==> src/rtl/uart_lsu_ctrl.sv <==
// uart_lsu_ctrl: LSU-mapped UART front end with TX FIFO, TX handshake FSM and RX holding register.
// Rev 1.0
`default_nettype none

module uart_lsu_ctrl #(
  parameter int TX_DEPTH = 4
) (
  input  logic        clk_i,
  input  logic        rst_ni,
  input  logic        lsu_req_i,
  input  logic        lsu_we_i,
  input  logic [1:0]  lsu_addr_i,
  input  logic [7:0]  lsu_wdata_i,
  output logic [31:0] lsu_rdata_o,
  output logic        lsu_ack_o,
  output logic        pipe_en_o,
  output logic [7:0]  tx_data_o,
  output logic        tx_start_o,
  input  logic        tx_busy_i,
  input  logic        tx_done_i,
  input  logic [7:0]  rx_data_i,
  input  logic        rx_done_i,
  output logic        Ff_o,
  output logic        Fe_o,
  output logic        Rxff_o
);

  localparam int AW = $clog2(TX_DEPTH);
  localparam int CW = AW + 1;
  localparam logic [1:0] ADDR_TX     = 2'd0;
  localparam logic [1:0] ADDR_RX     = 2'd1;
  localparam logic [1:0] ADDR_STATUS = 2'd2;

  typedef enum logic [1:0] {
    IDLE  = 2'd0,
    START = 2'd1,
    WAIT  = 2'd2
  } state_t;

  state_t          state_q, state_d;
  logic [7:0]      mem_q [TX_DEPTH];
  logic [AW-1:0]   wr_ptr_q, rd_ptr_q;
  logic [CW-1:0]   count_q, count_d;
  logic [7:0]      tx_data_q;
  logic            load_tx;
  logic            rxff_q, rxff_d, ovr_q, ovr_d;
  logic [7:0]      rx_buf_q, rx_buf_d;
  logic [31:0]     rdata_q, rdata_d;
  logic            ack_q;

  logic full, empty, tx_store, stall, accept, push, pop, rd_rx, rd_st;

  assign full     = (count_q == CW'(TX_DEPTH));
  assign empty    = (count_q == '0);
  assign tx_store = lsu_req_i & lsu_we_i & (lsu_addr_i == ADDR_TX);
  // A full FIFO is judged on registered count only, so a same-cycle pop never admits the push.
  assign stall    = tx_store & full;
  assign accept   = lsu_req_i & ~stall;
  assign push     = tx_store & ~full;
  assign pop      = (state_q == START);
  assign rd_rx    = lsu_req_i & ~lsu_we_i & (lsu_addr_i == ADDR_RX);
  assign rd_st    = lsu_req_i & ~lsu_we_i & (lsu_addr_i == ADDR_STATUS);

  always_comb begin
    state_d = state_q;
    load_tx = 1'b0;
    case (state_q)
      IDLE: begin
        if (!empty && !tx_busy_i) begin
          state_d = START;
          load_tx = 1'b1;
        end
      end
      START:   state_d = WAIT;
      WAIT:    if (tx_done_i) state_d = IDLE;
      default: state_d = IDLE;
    endcase
  end

  always_comb begin
    count_d = count_q;
    case ({push, pop})
      2'b10:   count_d = count_q + CW'(1);
      2'b01:   count_d = count_q - CW'(1);
      default: count_d = count_q;
    endcase
  end

  // Overrun wins over the STATUS clear; a clearing RXDATA read makes room for a coincident byte.
  always_comb begin
    rxff_d   = rxff_q;
    ovr_d    = ovr_q;
    rx_buf_d = rx_buf_q;
    if (rd_st) ovr_d = 1'b0;
    if (rd_rx) rxff_d = 1'b0;
    if (rx_done_i) begin
      if (!rxff_q || rd_rx) begin
        rx_buf_d = rx_data_i;
        rxff_d   = 1'b1;
      end else begin
        ovr_d = 1'b1;
      end
    end
  end

  always_comb begin
    rdata_d = '0;
    if (accept && !lsu_we_i) begin
      case (lsu_addr_i)
        ADDR_RX:     rdata_d = rxff_q ? {24'b0, rx_buf_q} : 32'b0;
        ADDR_STATUS: rdata_d = {28'b0, ovr_q, rxff_q, full, empty};
        default:     rdata_d = '0;
      endcase
    end
  end

  always_ff @(posedge clk_i) begin
    if (push) mem_q[wr_ptr_q] <= lsu_wdata_i;
  end

  always_ff @(posedge clk_i or negedge rst_ni) begin
    if (!rst_ni) begin
      state_q   <= IDLE;
      wr_ptr_q  <= '0;
      rd_ptr_q  <= '0;
      count_q   <= '0;
      tx_data_q <= '0;
      rxff_q    <= 1'b0;
      ovr_q     <= 1'b0;
      rx_buf_q  <= '0;
      rdata_q   <= '0;
      ack_q     <= 1'b0;
    end else begin
      state_q  <= state_d;
      count_q  <= count_d;
      rxff_q   <= rxff_d;
      ovr_q    <= ovr_d;
      rx_buf_q <= rx_buf_d;
      rdata_q  <= rdata_d;
      ack_q    <= accept;
      if (push)    wr_ptr_q  <= wr_ptr_q + AW'(1);
      if (pop)     rd_ptr_q  <= rd_ptr_q + AW'(1);
      if (load_tx) tx_data_q <= mem_q[rd_ptr_q];
    end
  end

  assign lsu_rdata_o = rdata_q;
  assign lsu_ack_o   = ack_q;
  assign pipe_en_o   = ~stall;
  assign tx_data_o   = tx_data_q;
  assign tx_start_o  = (state_q == START);
  assign Ff_o        = full;
  assign Fe_o        = empty;
  assign Rxff_o      = rxff_q;

endmodule

`default_nettype wire
==> config.mk <==
export PLATFORM = asap7
export DESIGN_NAME = uart_lsu_ctrl
export DESIGN_NICKNAME = d
export VERILOG_FILES = /design/src/rtl/uart_lsu_ctrl.sv
export SDC_FILE = /design/constraint.sdc
export NUM_CORES = 1
export LEC_CHECK = 0
export BUFFER_PORTS_ARGS = -buffer_cell BUFx4_ASAP7_75t_R
export CAP_MARGIN = 10
export CORE_UTILIZATION = 40
export CORNER = WC
export CTS_CLUSTER_SIZE = 12
export DETAILED_ROUTE_END_ITERATION = 6
export GPL_TIMING_DRIVEN = 0
export SLEW_MARGIN = 10
export SYNTH_ARGS = -nofsm -noshare
export SYNTH_HDL_FRONTEND = slang
export SYNTH_SLANG_ARGS = --single-unit
==> constraint.sdc <==
# times in ps, capacitances in fF
create_clock -name clk_i -period 370 [get_ports clk_i]
set_input_delay 18.5 -clock clk_i [delete_from_list [all_inputs] [get_ports clk_i]]
set_output_delay 18.5 -clock clk_i [all_outputs]
set_load 1 [all_outputs]
# Word level (Yosys, flattened, before mapping)
# Memories as Yosys holds them, arrays and structs flattened. A register that Yosys moved wholly into a read port is not among the register bits.
# Index checks and enable logic that the tools add are counted.
# word_totals
ram_bits	32
in_bits	25
mem_bits_ro	0
elab_cells	65
latchBits	0
out_inout_bits	46
ff_bits	52
n_memories	1
# mem_list
name	words	word_bits	rd	rd_ports_with_merged_regs	write_ports	line	rtl
mem_q	4	8	1	1	1	41	logic [7:0] mem_q [TX_DEPTH];
# classes
bitwise	11
eq_ne	9
n_addsub	4
multipliers	0
shifts	0
n_lt_le_gt_ge	0
muxes	17
reduce_logical	14
n_div	0
# op_table
op	count
two-way mux 8 bit	2
one-hot mux 8 bit (2 select lines)	1
two-way mux 1 bit	10
AND 1 bit	8
equality test 2 x 1 -> 1 bit (second input constant)	3
equality test 2 bit (second input constant)	3
one-hot mux 2 bit (3 select lines)	1
one-hot mux 3 bit (2 select lines)	1
zero test 1 bit	5
adder 2 x 1 -> 2 bit (second input constant)	2
zero test 2 bit	2
two-way mux 2 bit	2
inequality test 2 bit (second input constant)	2
AND reduction 2 bit	2
adder 3 x 1 -> 3 bit (second input constant)	1
equality test 3 bit (second input constant)	1
zero test 3 bit	1
NOT 1 bit	3
subtractor 3 x 1 -> 3 bit (second input constant)	1
logical AND 1 bit	2
nonzero test 2 bit	1
logical OR 1 bit	1

# Depth between registers and ports, before layout
# Gate-level depths: netlist (run 1).
# logic_depth
ltp_word	7
depth_mapped	7
ltp_nobuf	6

# Least setup slack after synthesis (run 1)
# OpenSTA, ideal clock, no wires.
# synth_path
kind	register -> register
start	reg count_q[1]
end	reg tx_data_q[0], in the netlist tx_data_o[0] (read register of mem_q)
arrival_ps	351.3
path_slack_ps	-15.3
required_ps	336.0
path_buffers	1
setup_time_ps	34.0
path_stages_with_launch	8
synth_period_minus_slack_ps	385.3
cell_sequence	DFFASRHQNx1 NAND2x2 OR2x6 INVx4 OR4x1 BUFx6f INVx4 OA21x2
# synth_via
elab_chain_cells	5
# synth_lines
item	line	rtl
start, declared	43	logic [CW-1:0] count_q, count_d;
start signal, assigned	135	count_q <= count_d;
zero test 3 bit	54	assign empty = (count_q == '0);
named net Fe_o	24	output logic Fe_o,
zero test 1 bit	69	if (!empty && !tx_busy_i) begin
logical AND 1 bit	69	
two-way mux 1 bit	69	
two-way mux 1 bit	67	case (state_q)
end, declared	44	logic [7:0] tx_data_q;
# The timed path passes the listed nets, and every way through them passes these cells.
# A chain may end at the register's enable or synchronous reset.

# Worst setup path after layout (run 1)
# layout_path
start	reg count_q[0]
end	reg tx_data_q[2], in the netlist tx_data_o[2] (read register of mem_q)
# layout_via
elab_chain_cells	5
# layout_lines
item	line
zero test 3 bit	54
zero test 1 bit	69
logical AND 1 bit	69
two-way mux 1 bit	69
two-way mux 1 bit	67
# Every way passes these cells.

==> results of run 1 <==
-- Yosys cell counts, types with 2 or more instances --
cell type	instances
AND2x2	6
AND3x1	35
AND4x1	3
AO21x1	42
AO32x1	2
AOI21x1	3
BUFx2	36
DFFASRHQNx1	36
DFFHQNx1	32
INVx1	75
INVx4	2
NAND2x1	24
NOR2x1	3
OA211x2	27
OA21x2	9
OAI22x1	4
OR2x2	3
OR3x1	11
OR4x1	3
XNOR2x2	5
-- worst paths after layout --
kind | startpoint | endpoint
hold reg to reg | rx_buf_q[3] | lsu_rdata_o[3]
min in group asynchronous | rst_ni | lsu_rdata_o[0]
max in group asynchronous | rst_ni | tx_data_o[1]
setup reg to reg | count_q[0] | tx_data_o[2]
setup / recovery | count_q[0] | tx_data_o[2]
hold / removal | lsu_addr_i[0] | lsu_rdata_o[0]
-- placed cells by master, fill, tap and decap left out, drive strengths merged --
cell type,n
INV,77
TIELO,24
BUF,125
NAND2,25
AND4,3
AO221,1
OR4,3
OAI22,4
AO32,2
AO21,42
DFFASRHQN,36
XNOR2,5
AND2,6
OAI21,1
OR2,4
AND3,35
DFFHQN,32
OR3,11
TIEHI,36
NOR2,3
AOI21,3
OA21,9
OA211,27
-- power by group --
group	switching, mW	total (mW)	internal (mW)
Sequential	0.0353	0.305	0.270
Combinational	0.147	0.318	0.170
Clock	0.0598	0.156	0.0965
-- metrics by stage --
step	worst slack [ps]	utilization	hold WS (ps)	cell area [µm²]
3_3_place_gp	-36.4	0.487	54.3	57.0
3_5_place_dp	-39.7	0.487	54.8	57.0
2_1_floorplan	-15.0	-	-9.75	50.0
5_1_grt	-18.8	0.527	0.913	61.7
6_report	-10.4	0.527	6.37	61.7
4_1_cts	-11.5	0.524	1.81	61.5
-- critical path: stages, from the launching register on --
cell,delay (ps)
DFFASRHQNx1,110
NAND2x2,37
OR2x6,40
INVx4,10
OR4x1,62
BUFx6f,39
OR3x1,47
OA21x2,29
-- routing by layer --
metal  GRT usage  wire length [µm]  up-vias
M2         0.155               362     1819
M4        0.0243                81       46
M6             0                 0        0
M7             0                 0        -
M1             -                 -     1397
M5        0.0273                36        0
M3         0.139               442      172
-- final cells by class --
cell class	instances	area share
Tap cell	80	0.0378
Clock buffer	16	0.0383
Tie cell	60	0.0425
Sequential cell	68	0.372
Multi-Input combinational cell	184	0.298
Timing Repair Buffer	72	0.108
Inverter	77	0.0571
Buffer	37	0.0463
-- registers in the layout, summed over array words and instances (netlist names) --
name and flops:
Rxff_o 1, rx_buf_q 8, rd_ptr_q 2, wr_ptr_q 2
tx_data_o 8, count_q 3, state_q 2, lsu_ack_o 1
mem_q 32, ovr_q 1, lsu_rdata_o 8
-- kinds of logic (layout without fill, tap and decap cells) --
family,count (synthesis),after routing,synth area share
and+or+nand+nor,90,90,0.171
xor gates and xnor gates,5,5,0.0169
AOI/OAI and AO/OA,89,89,0.193
buffers and inverters,115,202,0.133
other,2,60,0.00184
DFF,68,68,0.484
-- timing repair --
| action | in CTS | in global routing |
|---|---|---|
| resized for setup | 9 | 7 |
| hold endpoints to repair | 73 | 1 |
| pin swaps | 1 | 1 |
| setup buffers | 7 | 0 |
| endpoints found under the setup margin | 48 | 13 |
| hold buffers | 18 | 1 |
==> results.sh, run 1 <==
export IMPL_clock_fmax_ghz=2.63
export IMPL_total_power_uw=779
export IMPL_crit_path_max_fanout=9
export IMPL_post_route_worst_setup_slack_ps=-10.4
export IMPL_power_density_nw_per_um2=12600
export IMPL_r2r_slack_ps=-10
export IMPL_synth_top_area_frac=0.288
export IMPL_die_w_um=12.9
export IMPL_worstRegToRegCells=7
export IMPL_dieArea_um2=166
export IMPL_multiInputGateArea_um2=18.4
export IMPL_cts_sinks=68
export IMPL_n_antenna_cell=0
export IMPL_cp_data_required_time_ps=455
export IMPL_maxSlewViolCount=0
export IMPL_synthFlopType="DFFASRHQNx1"
export IMPL_startpoint_type="register"
export IMPL_row_count=40
export IMPL_path_clk_slew_ps=32
export IMPL_syn_cell_area_um2=47.5
export IMPL_cts_root_buf="BUFx4"
export IMPL_setup_violations=8
export IMPL_fill_cells=665
export IMPL_fin_tns_setup_ps=-62.6
export IMPL_ys_top_cells_by_area="DFFASRHQNx1, DFFHQNx1, AO21x1, INVx1, OA211x2"
export IMPL_worstSetupEndpointType="register"
export IMPL_fin_cells=594
export IMPL_coreArea_um2=117
export IMPL_die_height_um=12.9
export IMPL_status="finished with violations"
export IMPL_wl_um=922
export IMPL_grt_ovfl_total=0
export IMPL_drive_gt1_frac=0.364
export IMPL_worst_pin_slew_ps=238
export IMPL_rsz0062_at_grt="true"
export IMPL_placed_cells=553
export IMPL_first_pass_iters=3
export IMPL_ant_nets=0
export IMPL_crit_type="register to register"
export IMPL_grt_pass1_vias=3230
export IMPL_synth_cell_types=28
export IMPL_cts_tree="built"
export IMPL_drt_iter0_drc=75
export IMPL_synth_seq_area_share=0.484
export IMPL_violations="setup timing"
export IMPL_dpl_hpwl_um=675
export IMPL_drc_errors=0
export IMPL_numCtsBuffers=9
export IMPL_area_growth_pct=30.1
export IMPL_avgViaCountPerCell=5.78
export IMPL_relSlewSlack=0.257
export IMPL_grt_pass1_wl_um=1500
export IMPL_dr_total_vias=3434
export IMPL_port_buffers=46
export IMPL_ios=71
export IMPL_grt_max_degree=37
export IMPL_routabilityCongestion=0.524
export IMPL_synth_top_cell_by_area="DFFASRHQNx1"
export IMPL_clock_latency_ps=91
export IMPL_synthCells=369
export IMPL_drv_cap=0
export IMPL_fin_crit_sh=1.03
export IMPL_fin_skew_ps=5.44
export IMPL_grtUsageTotal=0.0704
export IMPL_hold_viol_final=0
export IMPL_syn_mean_instance_area_um2=0.129
export IMPL_layout_min_cycle_time_ps=380
export IMPL_p_leak_nw=703
export IMPL_ys_seq_elements=68
export IMPL_nets=534
export IMPL_hp_class="primary input to register"
export IMPL_hold_path_depth=3
export IMPL_cts_htree_levels=3
export IMPL_vdd_drop_max_mv=4.19
export IMPL_async_reset_ff_frac=0.529
export IMPL_cp_data_arrival_time_ps=466
export IMPL_yosys_warnings=1
export IMPL_start_util=0.405
export IMPL_avgRoutedWirePerCell_um=1.55
export IMPL_regArea_um2=23.0
export IMPL_clockBufferDepth=2
Note: power is estimated with default switching activity, not from simulation.
==> inputs of run 2 (changes only) <==
ABC_AREA = 1   (was unset)
GPL_ROUTABILITY_DRIVEN = 0   (was unset)
TNS_END_PERCENT = 30   (was unset)
==> run 2 against run 1 <==
  * Critical endpoint is now count_q[0]
  * Total power decreased by 5.1%
  * Clock power decreased by 31%
  * Combinational power decreased by 1%
  * First-iteration DRC count decreased by 31%
  * The flow still finishes with violations (setup timing)
  * Highest routed layer unchanged
  * Hold slack got worse by 2.2 ps
  * Global-route usage about the same
==> results.sh, run 2 <==
export IMPL_p_sw_frac=0.334
export IMPL_worst_pin_slew_ps=252
export IMPL_nets=554
export IMPL_violations="setup timing"
export IMPL_drive_gt1_frac=0.406
export IMPL_hold_viol_final=0
export IMPL_place_ws_ps=-58.6
export IMPL_crit_path_max_fanout=5
export IMPL_cts_sinks=68
export IMPL_fin_tns_setup_ps=-25.3
export IMPL_final_common_cell="BUFx2"
export IMPL_largest_reg_flops=32
export IMPL_avgViaCountPerCell=5.45
export IMPL_p_switching_uw=247
export IMPL_yosys_warnings=1
export IMPL_dieArea_um2=167
export IMPL_vdd_drop_max_mv=4.27
export IMPL_combPwrFrac=0.424
export IMPL_n_antenna_cell=0
export IMPL_synthCells=340
export IMPL_wl_m4_um=70
export IMPL_coreArea_um2=117
export IMPL_clock_latency_ps=90
export IMPL_fin_crit_sh=1.02
export IMPL_syn_cell_area_um2=47.8
export IMPL_cts_htree_levels=3
export IMPL_async_reset_ff_frac=0.529
export IMPL_p_int_uw=492
export IMPL_hp_class="primary input to register"
export IMPL_synth_common_cells="NAND2x1, AO21x1, DFFASRHQNx1"
export IMPL_path_clk_slew_ps=34
export IMPL_drv_cap=0
export IMPL_status="finished with violations"
export IMPL_grt_max_degree=37
export IMPL_start_util=0.408
export IMPL_die_height_um=12.9
export IMPL_cts_tree="built"
export IMPL_seqPwrFrac=0.431
export IMPL_row_count=40
export IMPL_avgRoutedWirePerCell_um=1.49
export IMPL_power_density_nw_per_um2=11100
export IMPL_die_w_um=12.9
export IMPL_ant_nets=0
export IMPL_finalInstanceArea_um2=66.7
export IMPL_drc_errors=0
export IMPL_cp_data_arrival_time_ps=442
export IMPL_syn_mean_instance_area_um2=0.141
export IMPL_worstSetupEndpointType="register"
export IMPL_setup_violations=17
export IMPL_cts_root_buf="BUFx4"
export IMPL_top_register="mem_q"
export IMPL_maxSlewViolCount=0
export IMPL_grt_ovfl_total=0
export IMPL_wl_m3_um=446
export IMPL_drt_iter0_drc=52
export IMPL_grtUsageTotal=0.0705
export IMPL_synth_top_area_frac=0.286
export IMPL_post_route_worst_setup_slack_ps=-5.82
export IMPL_rsz0062_at_grt="true"
export IMPL_p_clk_frac=0.145
export IMPL_dr_total_vias=3345
export IMPL_clockBufferDepth=2
export IMPL_dpl_hpwl_um=631
export IMPL_final_cell_mix="BUFx2, BUFx4, NAND2x1, AO21x1"
export IMPL_grt_pass1_wl_um=1490
export IMPL_crit_type="register to register"
export IMPL_layout_min_cycle_time_ps=376
export IMPL_startpoint_type="register"
export IMPL_synth_top_cell_by_area="DFFASRHQNx1"
export IMPL_numCtsBuffers=9
export IMPL_ys_seq_elements=68
export IMPL_total_power_uw=740
export IMPL_wl_m2_um=360
export IMPL_synth_seq_area_share=0.481
export IMPL_ios=71
export IMPL_grt_pass1_vias=3233
export IMPL_ys_top_cells_by_area="DFFASRHQNx1, DFFHQNx1, NAND2x1, OAI21x1, AO21x1"
export IMPL_fill_cells=653
export IMPL_clock_fmax_ghz=2.66
export IMPL_placed_cell_area_um2=57.9
export IMPL_synthFlopType="DFFASRHQNx1"
export IMPL_relSlewSlack=0.213
export IMPL_wl_um=916
export IMPL_first_pass_iters=5
export IMPL_p_leak_nw=830
export IMPL_fin_skew_ps=5.95
export IMPL_synth_most_common_cell="NAND2x1"
export IMPL_port_buffers=46
export IMPL_area_growth_pct=39.7
export IMPL_synth_cell_types=29
export IMPL_cp_data_required_time_ps=436
[run 2: cell count changes in the layout (fill, tap and decap cells not counted), moves of 7 or more]
cell,change
AND3x1,-30
BUFx2,+28
BUFx6f,+11
INVx1,-39
NAND2x1,+33
NAND2x2,+13
NOR2x1,+7
OA211x2,-27
OAI21x1,+34
OR3x1,-9
[run 2: power by group through the flow]
stage | Sequential, mW | Combinational, mW | Clock, mW
global placement | 0.329 | 0.277 | 0
global route | 0.323 | 0.332 | 0.115
detailed placement | 0.330 | 0.279 | 0
floorplan | 0.324 | 0.220 | 0
finish | 0.319 | 0.314 | 0.108
CTS | 0.319 | 0.309 | 0.110
[run 2: metrics by stage]
step	hold WS, ps	std cells	util
floorplan	-9.75	398	-
global placement	53.7	524	0.494
detailed placement	53.9	524	0.494
CTS	0.0428	605	0.560
global route	1.36	614	0.569
finish	4.19	614	0.569
[run 2: path summary, 6_finish.rpt]
kind                       cells after the start  slack, ps              to      startpoint
min                                            4          4     mem_q[2][7]  lsu_wdata_i[7]
min reg2reg                                    1         74     mem_q[3][7]     mem_q[3][7]
max reg2reg                                    6         -6      count_q[0]      count_q[1]
min in group asynchronous                      3         26  lsu_rdata_o[5]          rst_ni
max in group asynchronous                      3        283     wr_ptr_q[1]          rst_ni
max                                            6         -6      count_q[0]      count_q[1]
[run 2: logic make-up after synthesis]
kind of cell,after synthesis,share of synthesized area
buffers and inverters,71,0.100
and+or+nand+nor,102,0.200
other,2,0.00183
xor gates and xnor gates,6,0.0201
AOI/OAI and AO/OA,91,0.197
DFF,68,0.481
[run 2: cell type report]
type	instances	area (µm²)	share of cell area
plain buffers	37	3.67	0.0551
clock buffers	14	1.37	0.0205
clock inverters	2	0.146	0.00218
inverters	34	1.50	0.0225
multi-input cells	199	20.9	0.314
flip-flops and latches	68	23.0	0.344
well taps	80	2.33	0.0350
tie cells	60	2.62	0.0393
repair buffers	120	11.2	0.168
[run 2: critical path, cell delays in order (launching register included)]
cell and delay [ps]:
DFFASRHQNx1 109, NAND2x2 42, NOR2x2 32, NOR2x2 31, BUFx3 40, XOR2x2 46
XOR2x2 50
[run 2: per-layer routing]
metal	track usage	vias to the layer above	share of wire
M7	0	-	0
M6	0	0	0
M5	0.0308	0	0.043
M4	0.0202	56	0.076
M3	0.137	136	0.49
M2	0.160	1776	0.39
M1	-	1377	-
[run 2: what timing repair did]
item | CTS | global route
setup buffers | 28 | 2
hold buffers | 37 | 7
gates resized for setup | 14 | 8
pin swaps | 3 | 4
hold endpoints to repair | 80 | 9
endpoints found under the setup margin | 54 | 45
==> inputs of run 3 (changes only) <==
CTS_BUF_LIST = BUFx4_ASAP7_75t_R   (was unset)
CTS_CLUSTER_DIAMETER = 20   (was unset)
==> run 3 against run 2 <==
  * The flow still finishes with violations (setup timing)
  * Cell count decreased by 0.98%
  * Global-route usage decreased by 0.085 points
  * Flip-flop and latch count unchanged
  * Die area unchanged
  * Non-clock buffer count decreased by 6
  * First-iteration DRC count increased by 15%
  * Register-to-register slack about the same
  * Maximum frequency about the same
  * Sequential power about the same
  * Final area decreased by 1.0%
  * Clock-buffer cell count decreased by 2
  * Core utilization decreased by 0.57 points
  * Largest cell class unchanged
==> results.sh, run 3 (same netlist as run 2, synthesis figures left out) <==
export IMPL_die_w_um=12.9
export IMPL_crit_buf_inv=1
export IMPL_drt_iter0_drc=60
export IMPL_nets=548
export IMPL_clock_fmax_ghz=2.66
export IMPL_dieArea_um2=167
export IMPL_coreArea_um2=117
export IMPL_reg2reg_to="count_q[0]"
export IMPL_grt_max_degree=37
export IMPL_layout_min_cycle_time_ps=376
export IMPL_grt_pass1_wl_um=1470
export IMPL_drc_errors=0
export IMPL_grtUsageTotal=0.0696
export IMPL_r2r_slack_ps=-6
export IMPL_grt_ovfl_total=0
export IMPL_placed_cells=524
export IMPL_cts_htree_levels=3
export IMPL_startpoint_type="register"
export IMPL_hp_class="primary input to register"
export IMPL_fin_cells=608
export IMPL_ant_nets=0
export IMPL_relSlewSlack=0.229
export IMPL_cts_sinks=68
export IMPL_cts_tree="built"
export IMPL_crit_type="register to register"
export IMPL_grt_pass1_vias=3197
export IMPL_slowest_delay_ps=109
export IMPL_crit_path_max_fanout=5
export IMPL_wl_um=903
export IMPL_drv_cap=0
export IMPL_clockBufferDepth=2
export IMPL_cts_root_buf="BUFx4"
export IMPL_area_growth_pct=38.3
export IMPL_vdd_drop_max_mv=3.99
export IMPL_placed_cell_area_um2=57.9
export IMPL_fin_skew_ps=5.89
export IMPL_start_util=0.408
export IMPL_hold_viol_final=0
export IMPL_drive_gt1_frac=0.392
export IMPL_worstSetupEndpointType="register"
export IMPL_die_height_um=12.9
export IMPL_cp_data_arrival_time_ps=442
export IMPL_final_util=0.564
export IMPL_numCtsBuffers=9
export IMPL_crit_chain="NAND2x2 -> NOR2x2 -> NOR2x2 -> BUFx3 -> XOR2x2 -> XOR2x2"
export IMPL_avgViaCountPerCell=5.44
export IMPL_p_leak_nw=822
export IMPL_largest_reg_flops=32
export IMPL_cp_slowest_cell="DFFASRHQNx1"
export IMPL_port_buffers=46
export IMPL_final_cell_mix="BUFx2, BUFx4, NAND2x1, AO21x1"
export IMPL_regToRegStartpoint="count_q[1]"
export IMPL_rsz0062_at_grt="true"
export IMPL_path_clk_slew_ps=34
export IMPL_post_route_worst_setup_slack_ps=-5.82
export IMPL_maxSlewViolCount=0
export IMPL_avgRoutedWirePerCell_um=1.49
export IMPL_clock_latency_ps=90
export IMPL_setup_violations=13
export IMPL_fin_crit_sh=1.02
export IMPL_ios=71
export IMPL_n_antenna_cell=0
export IMPL_row_count=40
export IMPL_power_density_nw_per_um2=11100
export IMPL_dpl_hpwl_um=631
export IMPL_cp_data_required_time_ps=436
export IMPL_status="finished with violations"
export IMPL_endpoint="count_q[0]"
export IMPL_fin_tns_setup_ps=-24.0
export IMPL_violations="setup timing"
export IMPL_finalInstanceArea_um2=66.1
export IMPL_critPathLaunch="count_q[1]"
export IMPL_dr_total_vias=3305
export IMPL_first_pass_iters=3
export IMPL_place_ws_ps=-58.6
export IMPL_final_common_cell="BUFx2"
export IMPL_critical_path_top_delay_family="flip-flops"
export IMPL_worstRegToRegCells=6
export IMPL_worst_pin_slew_ps=247
export IMPL_cp_num_cells=6
export IMPL_top_register="mem_q"
[run 3: cell count changes in the layout (fill, tap and decap cells not counted), sizes merged]
cell  delta
BUF      -8
INV      +2
[run 3: how the worst min path moves through the flow]
stage	depth (start not counted)	from	to	slack [ps]
after floorplan	0	rst_ni	Rxff_o	-10
after CTS	4	lsu_wdata_i[1]	mem_q[2][1]	0.5
final	4	lsu_wdata_i[0]	mem_q[2][0]	3
after detailed placement	1	rst_ni	lsu_rdata_o[2]	54
after global routing	4	tx_busy_i	state_q[0]	1
after global placement	1	rst_ni	lsu_rdata_o[2]	54
[run 3: worst min-delay path, cell delays in order]
cell	delay [ps]
BUFx2	23
BUFx4	42
NAND2x1	22
OAI21x1	12
[run 3: through the flow]
| stage | hold slack, ps | power [mW] |
|---|---|---|
| floorplan | -9.75 | 0.544 |
| global placement | 53.7 | 0.606 |
| detailed placement | 53.9 | 0.609 |
| CTS | 0.454 | 0.736 |
| global route | 1.13 | 0.766 |
| finish | 3.49 | 0.735 |
[run 3: power by group]
part | internal (mW) | total [mW] | leakage, nW | switching, mW
logic | 0.166 | 0.310 | 610 | 0.144
registers | 0.274 | 0.319 | 189 | 0.0442
clock network | 0.0482 | 0.106 | 23.3 | 0.0575
[run 3: layout make-up]
type	instances	area, µm²
clock buffers	12	1.22
multi-input cells	199	20.7
flip-flops and latches	68	23.0
fillers	657	51.2
plain buffers	37	3.69
clock inverters	4	0.262
tie cells	60	2.62
inverters	34	1.50
well taps	80	2.33
repair buffers	114	10.8
[run 3: what timing repair did]
item | 4_1_cts | 5_1_grt
endpoints found under the setup margin | 54 | 46
resized for setup | 10 | 9
hold buffers | 34 | 5
setup buffers | 28 | 1
pin swaps | 3 | 3
hold endpoints to repair | 80 | 6
[run 3: layer usage]
layer	vias up	wire, µm	global-route usage
M7	-	0	0
M6	0	0	0
M2	1751	359	0.158
M3	134	438	0.135
M5	0	39	0.0301
M1	1365	-	-
M4	55	66	0.0202
